**src/rtl/cpu_defs.sv**
```systemverilog
// Shared core definitions: next-PC mux codes (also used by branch control),
// reset/trap addresses and the redirect controller's state codes.
package cpu_defs;

    typedef enum logic [1:0] {
        NPC_PLUS4      = 2'b00,
        NPC_PC_OFFSET  = 2'b01,
        NPC_REG_OFFSET = 2'b10,
        NPC_INTERRUPT  = 2'b11
    } npc_sel_e;

    typedef enum logic {
        ST_RUN  = 1'b0,
        ST_TRAP = 1'b1
    } npc_state_e;

    localparam logic [31:0] RESET_PC_DEF = 32'h0000_0000;
    localparam logic [31:0] TRAP_VEC_DEF = 32'h0000_1C00;

endpackage

```
**src/rtl/npc_sel.sv**
```systemverilog
// Combinational priority resolution for the fetch PC: EX redirect / sync trap /
// mret, then interrupt, then stall, then sequential advance.
module npc_sel
    import cpu_defs::*;
#(
    parameter logic [31:0] TRAP_VEC = TRAP_VEC_DEF
) (
    input  logic        rst_i,
    input  logic        in_trap_i,
    input  logic [31:0] pc_i,
    input  logic [31:0] epc_i,
    input  logic        ex_valid_i,
    input  logic [1:0]  npc_mux_sel_i,
    input  logic [31:0] pc_offset_i,
    input  logic [31:0] reg_offset_i,
    input  logic [31:0] ex_pc_i,
    input  logic        ex_mret_i,
    input  logic        id_valid_i,
    input  logic [31:0] id_pc_i,
    input  logic        stall_i,
    input  logic        irq_i,
    output logic [31:0] npc_o,
    output logic        flush_o,
    output logic        epc_ld_o,
    output logic [31:0] epc_d_o,
    output logic        to_trap_o,
    output logic        to_run_o,
    output logic        irq_take_o
);

    logic redir_pc, redir_reg, sync_trap, mret_take, ex_event;

    assign redir_pc   = ex_valid_i && (npc_mux_sel_i == NPC_PC_OFFSET);
    assign redir_reg  = ex_valid_i && (npc_mux_sel_i == NPC_REG_OFFSET);
    // sel INTERRUPT inside the handler degrades to PLUS4: single trap level only
    assign sync_trap  = ex_valid_i && (npc_mux_sel_i == NPC_INTERRUPT) && !in_trap_i;
    assign mret_take  = ex_valid_i && ex_mret_i && in_trap_i;
    assign ex_event   = redir_pc || redir_reg || sync_trap || mret_take;
    assign irq_take_o = irq_i && !in_trap_i && !ex_event && !stall_i && !rst_i;

    always_comb begin
        npc_o     = pc_i + 32'd4;
        epc_ld_o  = 1'b0;
        epc_d_o   = ex_pc_i + 32'd4;
        to_trap_o = 1'b0;
        to_run_o  = 1'b0;
        if (redir_pc) begin
            npc_o = {pc_offset_i[31:2], 2'b00};
        end else if (redir_reg) begin
            npc_o = {reg_offset_i[31:2], 2'b00};
        end else if (sync_trap) begin
            npc_o     = TRAP_VEC;
            epc_ld_o  = 1'b1;
            to_trap_o = 1'b1;
        end else if (mret_take) begin
            npc_o    = epc_i;
            to_run_o = 1'b1;
        end else if (irq_take_o) begin
            // resume at the oldest instruction not yet executed
            npc_o     = TRAP_VEC;
            epc_ld_o  = 1'b1;
            epc_d_o   = id_valid_i ? id_pc_i : pc_i;
            to_trap_o = 1'b1;
        end else if (stall_i) begin
            npc_o = pc_i;
        end
    end

    assign flush_o = !rst_i && (ex_event || irq_take_o);

endmodule

```
**src/rtl/npc_unit.sv**
```systemverilog
// Fetch PC register and redirect controller; all decisions live in npc_sel,
// this level only holds pc, epc, trap state and the irq acknowledge pulse.
module npc_unit
    import cpu_defs::*;
#(
    parameter logic [31:0] RESET_PC = RESET_PC_DEF,
    parameter logic [31:0] TRAP_VEC = TRAP_VEC_DEF
) (
    input  logic        clk,
    input  logic        rst,
    input  logic        ex_valid,
    input  logic [1:0]  npc_mux_sel,
    input  logic [31:0] pc_offset,
    input  logic [31:0] reg_offset,
    input  logic [31:0] ex_pc,
    input  logic        ex_mret,
    input  logic        id_valid,
    input  logic [31:0] id_pc,
    input  logic        stall,
    input  logic        irq,
    output logic [31:0] pc,
    output logic        flush,
    output logic [31:0] epc,
    output logic        in_trap,
    output logic        irq_ack
);

    logic [31:0] pc_q, pc_d, epc_q, epc_d;
    npc_state_e  state_q;
    logic        irq_ack_q;
    logic        epc_ld, to_trap, to_run, irq_take;

    npc_sel #(.TRAP_VEC(TRAP_VEC)) u_sel (
        .rst_i         (rst),
        .in_trap_i     (state_q == ST_TRAP),
        .pc_i          (pc_q),
        .epc_i         (epc_q),
        .ex_valid_i    (ex_valid),
        .npc_mux_sel_i (npc_mux_sel),
        .pc_offset_i   (pc_offset),
        .reg_offset_i  (reg_offset),
        .ex_pc_i       (ex_pc),
        .ex_mret_i     (ex_mret),
        .id_valid_i    (id_valid),
        .id_pc_i       (id_pc),
        .stall_i       (stall),
        .irq_i         (irq),
        .npc_o         (pc_d),
        .flush_o       (flush),
        .epc_ld_o      (epc_ld),
        .epc_d_o       (epc_d),
        .to_trap_o     (to_trap),
        .to_run_o      (to_run),
        .irq_take_o    (irq_take)
    );

    always_ff @(posedge clk) begin
        if (rst) begin
            pc_q      <= RESET_PC;
            epc_q     <= 32'h0;
            state_q   <= ST_RUN;
            irq_ack_q <= 1'b0;
        end else begin
            pc_q      <= pc_d;
            irq_ack_q <= irq_take;
            if (epc_ld) epc_q <= epc_d;
            if (to_trap)     state_q <= ST_TRAP;
            else if (to_run) state_q <= ST_RUN;
        end
    end

    assign pc      = pc_q;
    assign epc     = epc_q;
    assign in_trap = (state_q == ST_TRAP);
    assign irq_ack = irq_ack_q;

endmodule

```
**config.mk**
```make
export PLATFORM = ihp-sg13g2
export DESIGN_NAME = npc_unit
export DESIGN_NICKNAME = d
export VERILOG_FILES = /design/src/rtl/cpu_defs.sv /design/src/rtl/npc_sel.sv /design/src/rtl/npc_unit.sv
export SDC_FILE = /design/constraint.sdc
export NUM_CORES = 1
export LEC_CHECK = 0
export BUFFER_PORTS_ARGS = -buffer_cell sg13g2_buf_2
export CORE_MARGIN = 20
export CORE_UTILIZATION = 53
export CTS_BUF_LIST = sg13g2_buf_4 sg13g2_buf_8 sg13g2_buf_16
export DETAILED_ROUTE_END_ITERATION = 6
export PLACE_DENSITY = 0.82
export SKIP_CTS_REPAIR_TIMING = 1
export SLEW_MARGIN = 0
export SYNTH_ARGS = -nofsm -noshare
export SYNTH_HDL_FRONTEND = slang
export SYNTH_HIERARCHICAL = 1
export SYNTH_SLANG_ARGS = --single-unit
export TNS_END_PERCENT = 50
```
**constraint.sdc**
```tcl
create_clock -name clk -period 2.85 [get_ports clk]
set_input_delay 0.285 -clock clk [delete_from_list [all_inputs] [get_ports clk]]
set_output_delay 0.285 -clock clk [all_outputs]
set_load 0.05 [all_outputs]
```
**ihp-sg13g2_excerpts/config.mk**
```make
# Excerpt of ihp-sg13g2/config.mk
# A value set with ?= is a default, which the design's own settings replace.
export DONT_USE_CELLS += \
sg13g2_lgcp_1 \
sg13g2_sighold \
sg13g2_slgcp_1 \
sg13g2_dfrbp_2
export IO_PLACER_V ?= Metal2
export IO_PLACER_H ?= Metal3
export CORE_MARGIN ?= 17.5
export PLACE_DENSITY ?= 0.65
export MIN_ROUTING_LAYER    ?= Metal2
export MAX_ROUTING_LAYER    ?= Metal5
```
**ihp-sg13g2_excerpts/tech.lef**
```lef
# Excerpt of ihp-sg13g2/lef/sg13g2_tech.lef
LAYER Metal1
  TYPE ROUTING ;
  DIRECTION HORIZONTAL ;
  PITCH 0.42 ;
  WIDTH 0.16 ;
END Metal1
LAYER Metal2
  TYPE ROUTING ;
  DIRECTION VERTICAL ;
  PITCH 0.48 ;
  WIDTH 0.20 ;
END Metal2
LAYER Metal3
  TYPE ROUTING ;
  DIRECTION HORIZONTAL ;
  PITCH 0.42 ;
  WIDTH 0.20 ;
END Metal3
LAYER Metal4
  TYPE ROUTING ;
  DIRECTION VERTICAL ;
  PITCH 0.48 ;
  WIDTH 0.20 ;
END Metal4
LAYER Metal5
  TYPE ROUTING ;
  DIRECTION HORIZONTAL ;
  PITCH 0.42 ;
  WIDTH 0.20 ;
END Metal5
# Excerpt of ihp-sg13g2/lef/sg13g2_stdcell.lef
SITE CoreSite
  CLASS CORE ;
  SIZE 0.48 BY 3.78 ;
END CoreSite
```
**ihp-sg13g2_excerpts/setRC.tcl**
```tcl
# Excerpt of ihp-sg13g2/setRC.tcl
# Resistance in kohm and capacitance in pF, per um of wire. Final timing uses extracted values instead.
set_layer_rc -layer Metal2 -resistance 2.53519E-03 -capacitance 1.69121E-04
set_layer_rc -layer Metal3 -resistance 1.54329E-03 -capacitance 1.82832E-04
set_layer_rc -layer Metal4 -resistance 6.31424E-04 -capacitance 1.66454E-04
set_layer_rc -layer Metal5 -resistance 6.84051E-04 -capacitance 8.57431E-05
set_wire_rc -signal -resistance 2.07259E-03 -capacitance 1.73072E-04
set_wire_rc -clock -resistance 2.48603E-03 -capacitance 1.44812E-04
```
**ihp-sg13g2_excerpts/cells.lib**
```liberty
/* An excerpt, not the whole library; the values are those that the flow read. It holds, for a
   selection of cell families, the type with the most instances after synthesis of run 1. It also
   covers part of the worst setup path after synthesis of run 1. Delay tables are given for some
   arcs of that path. Other cells, attributes and tables are omitted. */
/* ihp-sg13g2/lib/sg13g2_stdcell_typ_1p20V_25C.lib */
library (sg13g2_stdcell_typ_1p20V_25C) {
  delay_model : table_lookup;
  capacitive_load_unit (1,pf);
  leakage_power_unit : "1pW";
  time_unit : "1ns";
  voltage_unit : "1V";
  nom_temperature : 25;
  nom_voltage : 1.2;
  operating_conditions (sg13g2_stdcell_typ_1p20V_25C) {
    process : 1;
    temperature : 25;
    voltage : 1.2;
  }
  lu_table_template (TIMING_DELAY_7x7ds1) {
    variable_1 : input_net_transition;
    variable_2 : total_output_net_capacitance;
  }
  cell (sg13g2_buf_4) {
    area : 14.5152;
    pin (X) {
      direction : "output";
      function : "A";
      timing () {
        related_pin : "A";
        timing_sense : positive_unate;
        timing_type : combinational;
        cell_rise (TIMING_DELAY_7x7ds1) {
          index_1 ("0.0186, 0.0966, 0.174, 0.3294, 0.6408, 1.263, 2.5074");
          index_2 ("0.001, 0.0936, 0.156, 0.2592, 0.432, 0.72, 1.2");
          values ( \
            "0.0708627, 0.146472, 0.190494, 0.262318, 0.382614, 0.582578, 0.915767", \
            "0.112562, 0.189354, 0.233147, 0.305124, 0.425221, 0.625319, 0.958699", \
            "0.142069, 0.221334, 0.264958, 0.336668, 0.456993, 0.657009, 0.989728", \
            "0.186016, 0.270647, 0.313167, 0.384914, 0.504516, 0.704125, 1.03711", \
            "0.250398, 0.343617, 0.387176, 0.458528, 0.576566, 0.774763, 1.10751", \
            "0.343592, 0.452729, 0.497676, 0.567669, 0.685707, 0.882699, 1.21466", \
            "0.476174, 0.609273, 0.659483, 0.731131, 0.84833, 1.04444, 1.3752" \
          );
        }
      }
    }
    pin (A) {
      direction : "input";
      capacitance : 0.00370215;
    }
  }
  cell (sg13g2_dfrbpq_1) {
    area : 48.9888;
    cell_leakage_power : 510.516;
    pin (Q) {
      direction : "output";
      function : "IQ";
    }
    pin (CLK) {
      direction : "input";
      capacitance : 0.00276968;
    }
    pin (D) {
      direction : "input";
      capacitance : 0.00141962;
    }
    pin (RESET_B) {
      direction : "input";
      capacitance : 0.00508666;
    }
    ff (IQ,IQN) {
      clear : "RESET_B'";
      clocked_on : "CLK";
      next_state : "D";
    }
  }
  cell (sg13g2_nand2_1) {
    area : 7.2576;
    cell_leakage_power : 81.2456;
    pin (Y) {
      direction : "output";
      function : "!(A*B)";
    }
    pin (A) {
      direction : "input";
      capacitance : 0.00288593;
    }
    pin (B) {
      direction : "input";
      capacitance : 0.00297812;
    }
  }
  cell (sg13g2_nand2b_1) {
    area : 9.072;
    pin (Y) {
      direction : "output";
      function : "!(!A_N*B)";
      timing () {
        related_pin : "A_N";
        timing_sense : positive_unate;
        timing_type : combinational;
        cell_fall (TIMING_DELAY_7x7ds1) {
          index_1 ("0.0186, 0.0966, 0.174, 0.3294, 0.6408, 1.263, 2.5074");
          index_2 ("0.001, 0.0234, 0.039, 0.0648, 0.108, 0.18, 0.3");
          values ( \
            "0.0626503, 0.158686, 0.222765, 0.32854, 0.505194, 0.799829, 1.29049", \
            "0.0948581, 0.191487, 0.25572, 0.361616, 0.538731, 0.83314, 1.32399", \
            "0.11484, 0.211766, 0.276001, 0.381948, 0.558875, 0.853438, 1.34449", \
            "0.142651, 0.240671, 0.305152, 0.411212, 0.588038, 0.882696, 1.37386", \
            "0.179495, 0.280579, 0.34457, 0.450354, 0.627321, 0.922105, 1.41301", \
            "0.224471, 0.333789, 0.397423, 0.502937, 0.67897, 0.973889, 1.46451", \
            "0.27708, 0.403655, 0.467955, 0.573956, 0.750569, 1.04411, 1.53455" \
          );
        }
      }
    }
    pin (A_N) {
      direction : "input";
      capacitance : 0.00224218;
    }
    pin (B) {
      direction : "input";
      capacitance : 0.00302537;
    }
  }
  cell (sg13g2_nor2b_1) {
    area : 9.072;
    cell_leakage_power : 130.258;
    pin (Y) {
      direction : "output";
      function : "!(A+!B_N)";
    }
    pin (A) {
      direction : "input";
      capacitance : 0.00292348;
    }
    pin (B_N) {
      direction : "input";
      capacitance : 0.00226593;
    }
  }
  cell (sg13g2_o21ai_1) {
    area : 9.072;
    cell_leakage_power : 126.64;
    pin (Y) {
      direction : "output";
      function : "!((A1+A2)*B1)";
    }
    pin (A1) {
      direction : "input";
      capacitance : 0.00337155;
    }
    pin (A2) {
      direction : "input";
      capacitance : 0.0033406;
    }
    pin (B1) {
      direction : "input";
      capacitance : 0.00320963;
    }
  }
}
```
# == Yosys cells after proc, flatten, opt, wreduce, memory -nomap -nowiden ==
# Index checks and enable logic that the tools add are counted.
# word_totals
reg_bits,66
input_bits,137
elab_cells,56
out_inout_bits,67
# op_classes
mux,23
n_eq_ne,5
n_reduce_logical,21
add_sub_neg,2
# op_table
cell,count
2-to-1 mux 32 bit,12
"adder 32 x 3 -> 32 bit, second input constant",2
logical AND 1 bit,11
2-to-1 mux 1 bit,11
"!= test 6 x 1 -> 1 bit, second input constant",1
"== test 2 bit, second input constant",2
logical NOT 1 bit,4
logical OR 1 bit,4
OR reduction 4 bit,1
"!= test 3 x 1 -> 1 bit, second input constant",1
"== test 2 x 1 -> 1 bit, second input constant",1
nonzero test 2 bit,1

# == Longest topological paths before layout ==
# Gate-level depths: netlist of run 1.
# logic_depth
ltp_word,15
ltp_mapped,11
ltp_nobuf,8

# == Cells and area by module ==
# Netlist of run 1, hierarchy kept.
# by_module_without_submodules
mod,seq_area_each_um2,instances,area_per_inst_um2,cells_per_inst
npc_unit,3233.3,1,4855.3,213
npc_sel,0.0,1,4611.7,437

# == Worst setup path after synthesis of run 1 ==
# OpenSTA, ideal clock, no wires.
# synth_timing
path_kind,reg2reg
from,register state_q (netlist: in_trap)
to,register epc_q[4] (netlist: epc[4])
n_path_buf,5
synth_period_minus_slack_ns,1.550
setup_ns,0.124
t_arrival_ns,1.426
path_stages_with_launch,12
required_time_ns,2.726
setup_slack_ns,1.300
path_cell_list,dfrbpq_1 -> nor2_1 -> and3_1 -> buf_2 -> nand2_1 -> buf_4 -> buf_1 -> nand2_1 -> buf_16 -> buf_16 -> nand2b_1 -> a21oi_2
# synth_via
elab_chain_cells,13
word_cells_on_any_way,20
classes_between,10 x mux; 10 x reduce/logical
# synth_rtl
element,line_no,rtl
from (decl),npc_unit.sv:29,npc_state_e state_q;
from (signal assigned),npc_unit.sv:61,state_q <= ST_RUN;
from (signal assigned),npc_unit.sv:67,if (to_trap) state_q <= ST_TRAP;
from (signal assigned),npc_unit.sv:68,else if (to_run) state_q <= ST_RUN;
logical NOT 1 bit,"npc_sel.sv:36, npc_sel.sv:39",
logical AND 1 bit,npc_sel.sv:36,assign sync_trap = ex_valid_i && (npc_mux_sel_i == NPC_INTERRUPT) && !in_trap_i;
logical OR 1 bit (2 in a row),npc_sel.sv:38,assign ex_event = redir_pc || redir_reg || sync_trap || mret_take;
logical NOT 1 bit,npc_sel.sv:39,assign irq_take_o = irq_i && !in_trap_i && !ex_event && !stall_i && !rst_i;
logical AND 1 bit (3 in a row),npc_sel.sv:39,
2-to-1 mux 1 bit,npc_sel.sv:58,end else if (irq_take_o) begin
2-to-1 mux 1 bit,npc_sel.sv:55,end else if (mret_take) begin
2-to-1 mux 1 bit (*),npc_sel.sv:51,end else if (sync_trap) begin
2-to-1 mux 1 bit (*),npc_sel.sv:49,end else if (redir_reg) begin
2-to-1 mux 1 bit (*),npc_sel.sv:47,if (redir_pc) begin
via epc_ld,npc_unit.sv:31,"logic epc_ld, to_trap, to_run, irq_take;"
to (signal assigned),npc_unit.sv:66,if (epc_ld) epc_q <= epc_d;
to (decl),npc_unit.sv:28,"logic [31:0] pc_q, pc_d, epc_q, epc_d;"
# Mark *: on every way through the listed nets, which the timed path passes. The rest lies on a longest branch.
# A chain may end at the register's enable or synchronous reset.

# == Worst setup path in the final report of run 1 ==
# layout_timing
from,register state_q (netlist: in_trap)
to,register pc_q[14] (netlist: pc[14])
# layout_via
elab_chain_cells,13
word_cells_on_any_way,16
classes_between,1 x eq/ne; 5 x mux; 10 x reduce/logical
# layout_rtl
element,line_no,rtl
logical NOT 1 bit,"npc_sel.sv:36, npc_sel.sv:39",
logical AND 1 bit,npc_sel.sv:36,
logical OR 1 bit (2 in a row),npc_sel.sv:38,
logical NOT 1 bit,npc_sel.sv:39,
logical AND 1 bit (*) (3 in a row),npc_sel.sv:39,
via irq_take,npc_unit.sv:31,
2-to-1 mux 32 bit (*),npc_sel.sv:58,
2-to-1 mux 32 bit (*),npc_sel.sv:55,
2-to-1 mux 32 bit (*),npc_sel.sv:51,
2-to-1 mux 32 bit (*),npc_sel.sv:49,
2-to-1 mux 32 bit (*),npc_sel.sv:47,
via pc_d[14],npc_unit.sv:28,
to (signal assigned),npc_unit.sv:64,pc_q <= pc_d;
to (decl),npc_unit.sv:28,
# Marks and branches as above.

# == Cells and area after synthesis of run 1, for the excerpt's cell types ==
# synth_cell_usage
cell_type,count,total_area_um2
nand2_1,84,609.6
dfrbpq_1,66,3233.3
o21ai_1,54,489.9
nor2b_1,41,372.0
nand2b_1,37,335.7
buf_4,6,87.1
other types (29),362,4339.6
total,650,9467.0

# == Cell delays on the worst setup path before layout of run 1 ==
# OpenSTA, ideal clock, no wires.
# synth_launch
path_kind,reg2reg
launch_clk_at_ns,0.0000
# synth_arcs
cell_type,pins,edges,input_slew_ns,load_pF,cell_delay_ns,t_out_ns
dfrbpq_1,CLK -> Q,rise -> rise,0.0000,0.0676,0.3354,0.3354
nor2_1,A -> Y,rise -> fall,0.2802,0.0053,0.1025,0.4379
and3_1,C -> X,fall -> fall,0.0719,0.0026,0.0996,0.5375
buf_2,A -> X,fall -> fall,0.0224,0.0196,0.0879,0.6254
nand2_1,A -> Y,fall -> rise,0.0428,0.0039,0.0383,0.6636
buf_4,A -> X,rise -> rise,0.0365,0.0285,0.1029,0.7666
buf_1,A -> X,rise -> rise,0.0458,0.0298,0.1450,0.9116
nand2_1,A -> Y,rise -> fall,0.1296,0.0190,0.1567,1.0683
buf_16,A -> X,fall -> fall,0.1311,0.0844,0.1265,1.1948
buf_16,A -> X,fall -> fall,0.0354,0.0221,0.0749,1.2697
nand2b_1,A_N -> Y,fall -> fall,0.0207,0.0060,0.0849,1.3546
a21oi_2,A2 -> Y,fall -> rise,0.0733,0.0014,0.0716,1.4262
# synth_capture
t_arrival_ns,1.4262
required_time_ns,2.7261
setup_slack_ns,1.2999

==> metrics list, run 1 <==
- The run finished, with violations left.
* Failing checks: fanout limit
- The number of antenna violations at the first check in global routing came to 0.
* Most used DFF post-synth: dfrbpq_1
- TritonCTS built the clock tree.
- Sw Share: 0.215
- After detailed routing, the average wire length per cell comes to around 27 um.
- Worst-path clk slew: 0.03 ns
- Maximum achievable frequency: about 0.55 GHz
* Power per Cell Area: between 200 and 250 mW/mm2
* Dpl cells: ~900
- Metal2 Wirelength: roughly 13 mm
- Post-route fraction of the period consumed by the critical path: 0.638
- Post-synthesis average cell area: roughly 15 um2
* Die ar.: 0.0302 mm2
- Detailed routing placed a total of roughly 11 mm of wire on Metal3.
- Startpoint of the lowest-slack register-to-register path: in_trap$_SDFFE_PP0P_
- Dividing the detail-routed via count by the number of cells gives slightly below 6.
* Global-route wire length before repair: 39.5 mm
* Number of placement rows: 34
- Hold path startpoint: ex_pc[1]
- The netlist uses 35 different library cells.
- Yosys warning total: 4
* Instance area at placement: 0.0115 mm2
- The design received a total of 0 well taps at floorplan.
* Cell Int Power: 2.37 mW
- STA classifies the critical path endpoint as a register.
- The core region is around 0.017 mm2.
* I/O pin cnt: a little over 200
- Final setup violation count: 0
* Headroom to the max-slew limit: 0.828
- Seq/Total Area, Yosys: 0.342
- The number of slew-limit violations in the final report was 0.
- Maximum number of pins on one net before global-route repair: 17
- The share of total power dissipated in sequential elements is 0.448.
- Max FO, Critical Path: 8
- Total length of routed Metal4 wires: about 1.6 mm
- Final HPWL from detailed placement: around 22 mm
- Between clock sinks in the finished design, the worst skew comes to roughly 0.0043 ns.
* Placer congestion estimate: between 0.6 and 0.7
- For this design the total switching power over the nets is ~650 uW.
- Mapped Cells: between 600 and 700
* Width of the die: between 150 and 200 um
- CP Data Required Time: about 3.2 ns
* Length of the first detailed-routing pass in iterations: 4
* Area Growth Syn to Fin: 29.9%
* Post-layout instance area: about 0.012 mm2
- Crit path arrival time: between 2 and 2.5 ns
- RSZ-0062 raised after global routing: no
- Kind of start point of the critical path: register
- Number of max-fanout violations in the final report: 1
* Total leakage power: roughly 370 nW
- 1st-iter DRT viols: ~290
- During placement, the flow inserted port buffers numbering between 150 and 200.
- After synthesis the netlist holds a flip-flop and latch count of 66.
- The number of global-route vias before repair was around 5600.
* H-Tree Level Count: 4
- For this design, the sink count on the clock tree is 66.
- In this run the worst setup path begins at in_trap$_SDFFE_PP0P_.
* Fraction of power consumed by combinational cells: 0.145
* Insertion delay of the later-clocked pin in the worst-skew pair: approximately 0.46 ns
- Post-synth design cell area: 0.00947 mm2
* GRT Overall Usage: 0.116
* Max-cap viol count: 0
- Fraction of power consumed by the clock network: 0.407
* Critical path type: reg -> reg
- Total CTS buffers: 17
* Global route total overflow: 0
* Number of antenna diodes: 0
* Number of buffers between clock root and the deepest sink: 2
* Final setup TNS: 0 ns
- Height of the chip: about 170 um
- Initial Util: 0.552
- For this run, design rule violations remaining after detail routing come to 0.
- DRT Wirelength: between 20 and 30 mm
- Class of the worst hold path: in -> reg
* Antenna-violating nets left: 0
* Final Non-Filler Cells: roughly 950
- Highest ir drop seen on vdd: slightly above 5000 uV
- Clock period minus final worst setup slack: about 1.8 ns
- CTS root buffer: buf_4
- After filler insertion, the fill cell instance count of the layout stands at 865.
* Final hold viol count: 0
- At the pin with the least slew margin, the transition time is about 0.43 ns.
- Of the cells placed in the final design, the portion with a size suffix greater than 1 is 0.268.
- Nets: around 1100
* Minimum hold slack: 0.0914 ns
- Vias after detailed routing: 5487
-- critical path, cell delays in order, from the launching register on --
cell and delay [ns]:
dfrbpq_1 0.24, nor2_1 0.11, and3_1 0.23, nand2_1 0.17, inv_2 0.14, nor2_2 0.11, nand2_2 0.09, buf_1 0.18
buf_1 0.22, o21ai_1 0.11, nor2b_1 0.09
-- flip-flops by register name, indices dropped and copies added (netlist names) --
signal	cells
pc	32
epc	32
irq_ack	1
in_trap	1
-- cell type report --
class | instances | area (um2) | area share
Sequential cell | 66 | 3230 | 0.263
Clock inverter | 14 | 76.2 | 0.00620
Inverter | 15 | 83.5 | 0.00679
Timing Repair Buffer | 253 | 2210 | 0.179
Multi-Input combinational cell | 518 | 5480 | 0.445
Clock buffer | 17 | 740 | 0.0602
Tie cell | 66 | 479 | 0.0390
-- layout by cell type, fill, tap and decap left out, types with 20 or more instances in the layout --
cell      count
mux2_1       25
a221oi_1     23
dfrbpq_1     66
a21oi_1      27
a21oi_2      28
nor2_1       36
nand2b_1     37
and2_1       26
o21ai_1      54
xnor2_1      28
buf_1        53
nand2_1      84
buf_2       199
tiehi        66
nor2b_1      41
nand3_1      20
xor2_1       30
inv_1        28
-- final timing paths --
kind / to / slack [ns] / cells past startpoint
hold reg to reg: epc[0]$_SDFFE_PP0P_ / 0.32 / 2
setup reg to reg: pc[14]$_SDFF_PP0_ / 1.03 / 10
setup / recovery: pc[14]$_SDFF_PP0_ / 1.03 / 10
hold / removal: epc[1]$_SDFFE_PP0P_ / 0.09 / 5
-- stage by stage --
| stage | util | power (mW) | setup WS (ns) |
|---|---|---|---|
| detailed placement | 0.668 | 1.80 | 0.949 |
| CTS | 0.716 | 3.03 | 1.07 |
| global route | 0.717 | 3.11 | 0.921 |
| finish | 0.717 | 3.02 | 1.03 |
| floorplan | - | 1.66 | 1.30 |
| global placement | 0.668 | 1.78 | 0.992 |
-- per-layer routing --
metal   share of wire  vias to the layer above  GRT usage
Metal5              0                        -          0
Metal4          0.062                        0    0.00925
Metal3           0.44                      226      0.176
Metal2           0.50                     2458      0.291
Metal1              -                     2803          -
-- cells in the mapped netlist, types with 16 or more instances --
| library cell | n | area (um2) |
|---|---|---|
| mux2_1 | 25 | 454 |
| nand3_1 | 20 | 181 |
| nand2_1 | 84 | 610 |
| xnor2_1 | 28 | 406 |
| xor2_1 | 30 | 435 |
| o21ai_1 | 54 | 490 |
| a21oi_1 | 27 | 245 |
| nor2b_1 | 41 | 372 |
| a221oi_1 | 23 | 334 |
| dfrbpq_1 | 66 | 3230 |
| a21oi_2 | 28 | 406 |
| nand4_1 | 16 | 174 |
| nand2b_1 | 37 | 336 |
| and2_1 | 26 | 236 |
| nor2_1 | 36 | 261 |
| buf_1 | 21 | 152 |
-- power groups by stage --
| stage | Combinational (mW) | Sequential, mW | Clock [mW] |
|---|---|---|---|
| final | 0.438 | 1.35 | 1.23 |
| after global routing | 0.471 | 1.36 | 1.29 |
| after CTS | 0.434 | 1.35 | 1.24 |
| after detailed placement | 0.432 | 1.36 | 0 |
| after global placement | 0.421 | 1.36 | 0 |
| after floorplan | 0.229 | 1.43 | 0 |
-- logic make-up (layout without fill, tap and decap cells) --
kind of cell | count (synthesis) | in the layout | share of synthesized area
compound gates | 145 | 145 | 0.171
xor+xnor | 58 | 58 | 0.0889
buf+inv | 65 | 299 | 0.0792
flops | 66 | 66 | 0.342
mux | 25 | 25 | 0.0479
other cells | 1 | 66 | 0.000767
simple gates | 290 | 290 | 0.271
No activity file was read; power rests on OpenSTA's default activity.
==> run 2: changes to the inputs <==
==> constraint.sdc (replaced) <==
create_clock -name clk -period 1.7 [get_ports clk]
set_input_delay 0.17 -clock clk [delete_from_list [all_inputs] [get_ports clk]]
set_output_delay 0.17 -clock clk [all_outputs]
set_load 0.05 [all_outputs]
==> run 2 against run 1 <==
  * The flow finishes with violations (hold timing, fanout limit)
  * Design area is 1.2% higher
  * Global-route usage increased by 0.27 points
  * Sequential cell count stayed put
  * Worst setup slack lost 0.90 ns
  * Count of clock-buffer cells in the layout unchanged
  * Clock power grew 67%
  * Critical path type unchanged
  * Power is 68% higher
  * Sequential share of layout area is 0.31 points lower
==> metrics list, run 2 (same netlist as run 1, synthesis figures left out) <==
- The area of all placed cells without fillers was 0.0124 mm2 (+1.2%).
* Die ar.: 0.0302 mm2 (unchanged)
* Global-route wire length before repair: 40.5 mm (+2.6%)
* TritonCTS clock tree: done
- The standard cell core area came to 0.0171 mm2 (unchanged).
* Worst-path clk slew: 0.04 ns (about the same)
- Number of buffers between clock root and the deepest sink: 2 (unchanged)
* Number of antenna diodes: 0 (unchanged)
* Commonest cells after routing, fill and taps aside: 206 x buf_2, 84 x nand2_1, 66 x dfrbpq_1, 66 x tiehi, 55 x buf_1
- Total length of routed Metal4 wires: 1.38 mm (-15%)
- Number of remaining DRC errors: 0 (unchanged)
- The final HPWL from detailed placement came to 22.0 mm (+1.7%).
- The initial detailed-routing violation count was 333 (+16%).
- The minimum hold slack is -0.00499 ns (-0.0964 ns).
* RSZ-0062 raised after global routing: no
- Global route total overflow: 0 (unchanged)
- Total Power Consumption: 5.07 mW (+68%)
- Width of the die: 174 um (unchanged)
* Height of the chip: 174 um (unchanged)
- Result of the run: complete, but fails checks
- The pin count of the biggest net entering global routing was 17 (unchanged).
- Clock period minus final worst setup slack: 1.57 ns (-0.252 ns)
- Number of global-route vias before repair: 5617 (+0.86%)
- Via density: 5.86 (+1.3%)
- Number of buffers inserted by port buffering: 199 (unchanged)
- Final count of pins violating max slew: 0 (unchanged)
- STA classifies the critical path startpoint as a register.
* H-Tree Level Count: 4 (unchanged)
- Instance area at placement: 0.0116 mm2 (+1.0%)
- Length of the first detailed-routing pass in iterations: 5 (+1)
* Worst setup timing slack at the placement stage: 0.171 ns (-0.778 ns)
- Number of sinks driven by the clock tree: 66 (unchanged)
* Number of well taps: 0 (unchanged)
- GRT Overall Usage: 0.118 (+0.00269)
- Post-detailed-route wirelength per cell: 28.0 um (+1.9%)
- The final weighted congestion of routability-driven global placement was 0.639 (+1.4%).
- The wire length the detailed router placed on Metal2 was 13.7 mm (+6.0%).
* Total leakage power: 375 nW (+0.29%)
* Slew at the pin with the worst max-slew slack: 0.343 ns (-0.0873 ns)
- The via count is 5635 (+2.7%).
- The number of max-fanout violations in the final report came to 1 (unchanged).
* Final WS setup: 0.132 ns (-0.898 ns)
- Antenna-violating nets left: 0 (unchanged)
* Most frequent standard cell in the layout excluding fill and tap cells: buf_2
- Layout cell share with drive strength beyond 1: 0.273 (+0.00574)
- Max-cap viol count: 0 (unchanged)
* DRT Wirelength: 26.9 mm (+3.3%)
- The starting density of the core came to 0.552 (unchanged).
- I/O pin cnt: 204 (unchanged)
- Area Growth Syn to Fin: 31.4%
- Highest ir drop seen on vdd: 11500 uV (+120%)
* Amount of wire on Metal3 after detailed routing: 11.8 mm (+2.6%)
- Maximum achievable frequency: 0.638 GHz (+16%)
- STA classifies the critical path endpoint as a register.
- The tree is rooted in a buf_4.
- Insertion delay of the later-clocked pin in the worst-skew pair: 0.46 ns (about the same)
* Post-route fraction of the period consumed by the critical path: 0.922 (+0.284)
- The clock tree skew after final layout is 0.00543 ns (+0.00117 ns).
* Final hold viol count: 2 (+2)
- Class of the worst hold path: in -> reg
- The net count of the finished layout is 1087 (+1.2%).
- The number of rows created at floorplan was 34 (unchanged).
- The CTS buffer count came to 17 (unchanged).
* Power per Cell Area: 407 mW/mm2 (+66%)
- The number of filler instances in the final layout was 828 (-4.3%).
- Number of antenna violations at the first check in global routing: 0 (unchanged)
- Critical path type: reg -> reg
* Headroom to the max-slew limit: 0.863 (+0.0348)
- The data required time of the worst path is 2.03 ns (-1.15 ns).
- The total negative slack for setup checks is 0 ns (unchanged).
- The checks that failed: hold timing, fanout limit.
- The data arrival at the endpoint of the critical path is 1.89 ns (-0.26 ns).
- Final setup violation count: 0 (unchanged)
- Max FO, Critical Path: 8 (unchanged)
-- run 2: critical path, cell delays in order, from the launching register on --
cell and delay [ns]:
dfrbpq_1 0.24, nor2_1 0.08, and3_1 0.10, nand2_1 0.05, buf_1 0.22, nand2_1 0.22, buf_2 0.17, buf_1 0.15
nand2b_1 0.12, a21oi_2 0.08
-- run 2: final timing paths --
| kind | to | startpoint | cells past startpoint | slack, ns |
|---|---|---|---|---|
| worst min register to register | epc[28]$_SDFFE_PP0P_ | epc[28]$_SDFFE_PP0P_ | 2 | 0.33 |
| worst min-delay path | epc[0]$_SDFFE_PP0P_ | ex_pc[0] | 5 | -0.005 |
| worst max register to register | epc[20]$_SDFFE_PP0P_ | in_trap$_SDFFE_PP0P_ | 9 | 0.13 |
| worst max-delay path | epc[20]$_SDFFE_PP0P_ | in_trap$_SDFFE_PP0P_ | 9 | 0.13 |
-- run 2: per-layer routing --
layer   vias up  track usage  share of wire
Metal4        6      0.00343          0.051
Metal1     2830            -              -
Metal5        -            0        0.00082
Metal3      248        0.180           0.44
Metal2     2551        0.304           0.51
-- run 2: power by group --
part           switching, mW  total (mW)  internal [mW]
sequential            0.0633        2.27           2.20
combinational          0.437       0.751          0.314
clock                  0.589        2.05           1.46
total                   1.09        5.07           3.98
-- run 2: area by class of cell --
cell class / count / area (um2) / area share
tie cells: 66 / 479 / 0.0385
clock buffers: 17 / 740 / 0.0595
repair buffers: 266 / 2360 / 0.189
flip-flops and latches: 66 / 3230 / 0.260
inverters: 15 / 83.5 / 0.00671
clock inverters: 14 / 76.2 / 0.00612
multi-input cells: 518 / 5480 / 0.440
-- run 2: stage by stage --
step	util	std cells	hold WS, ns
floorplan	-	715	0.321
global placement	0.675	928	0.307
detailed placement	0.675	928	0.314
CTS	0.723	959	-0.148
global route	0.726	962	0.00840
finish	0.726	962	-0.00499
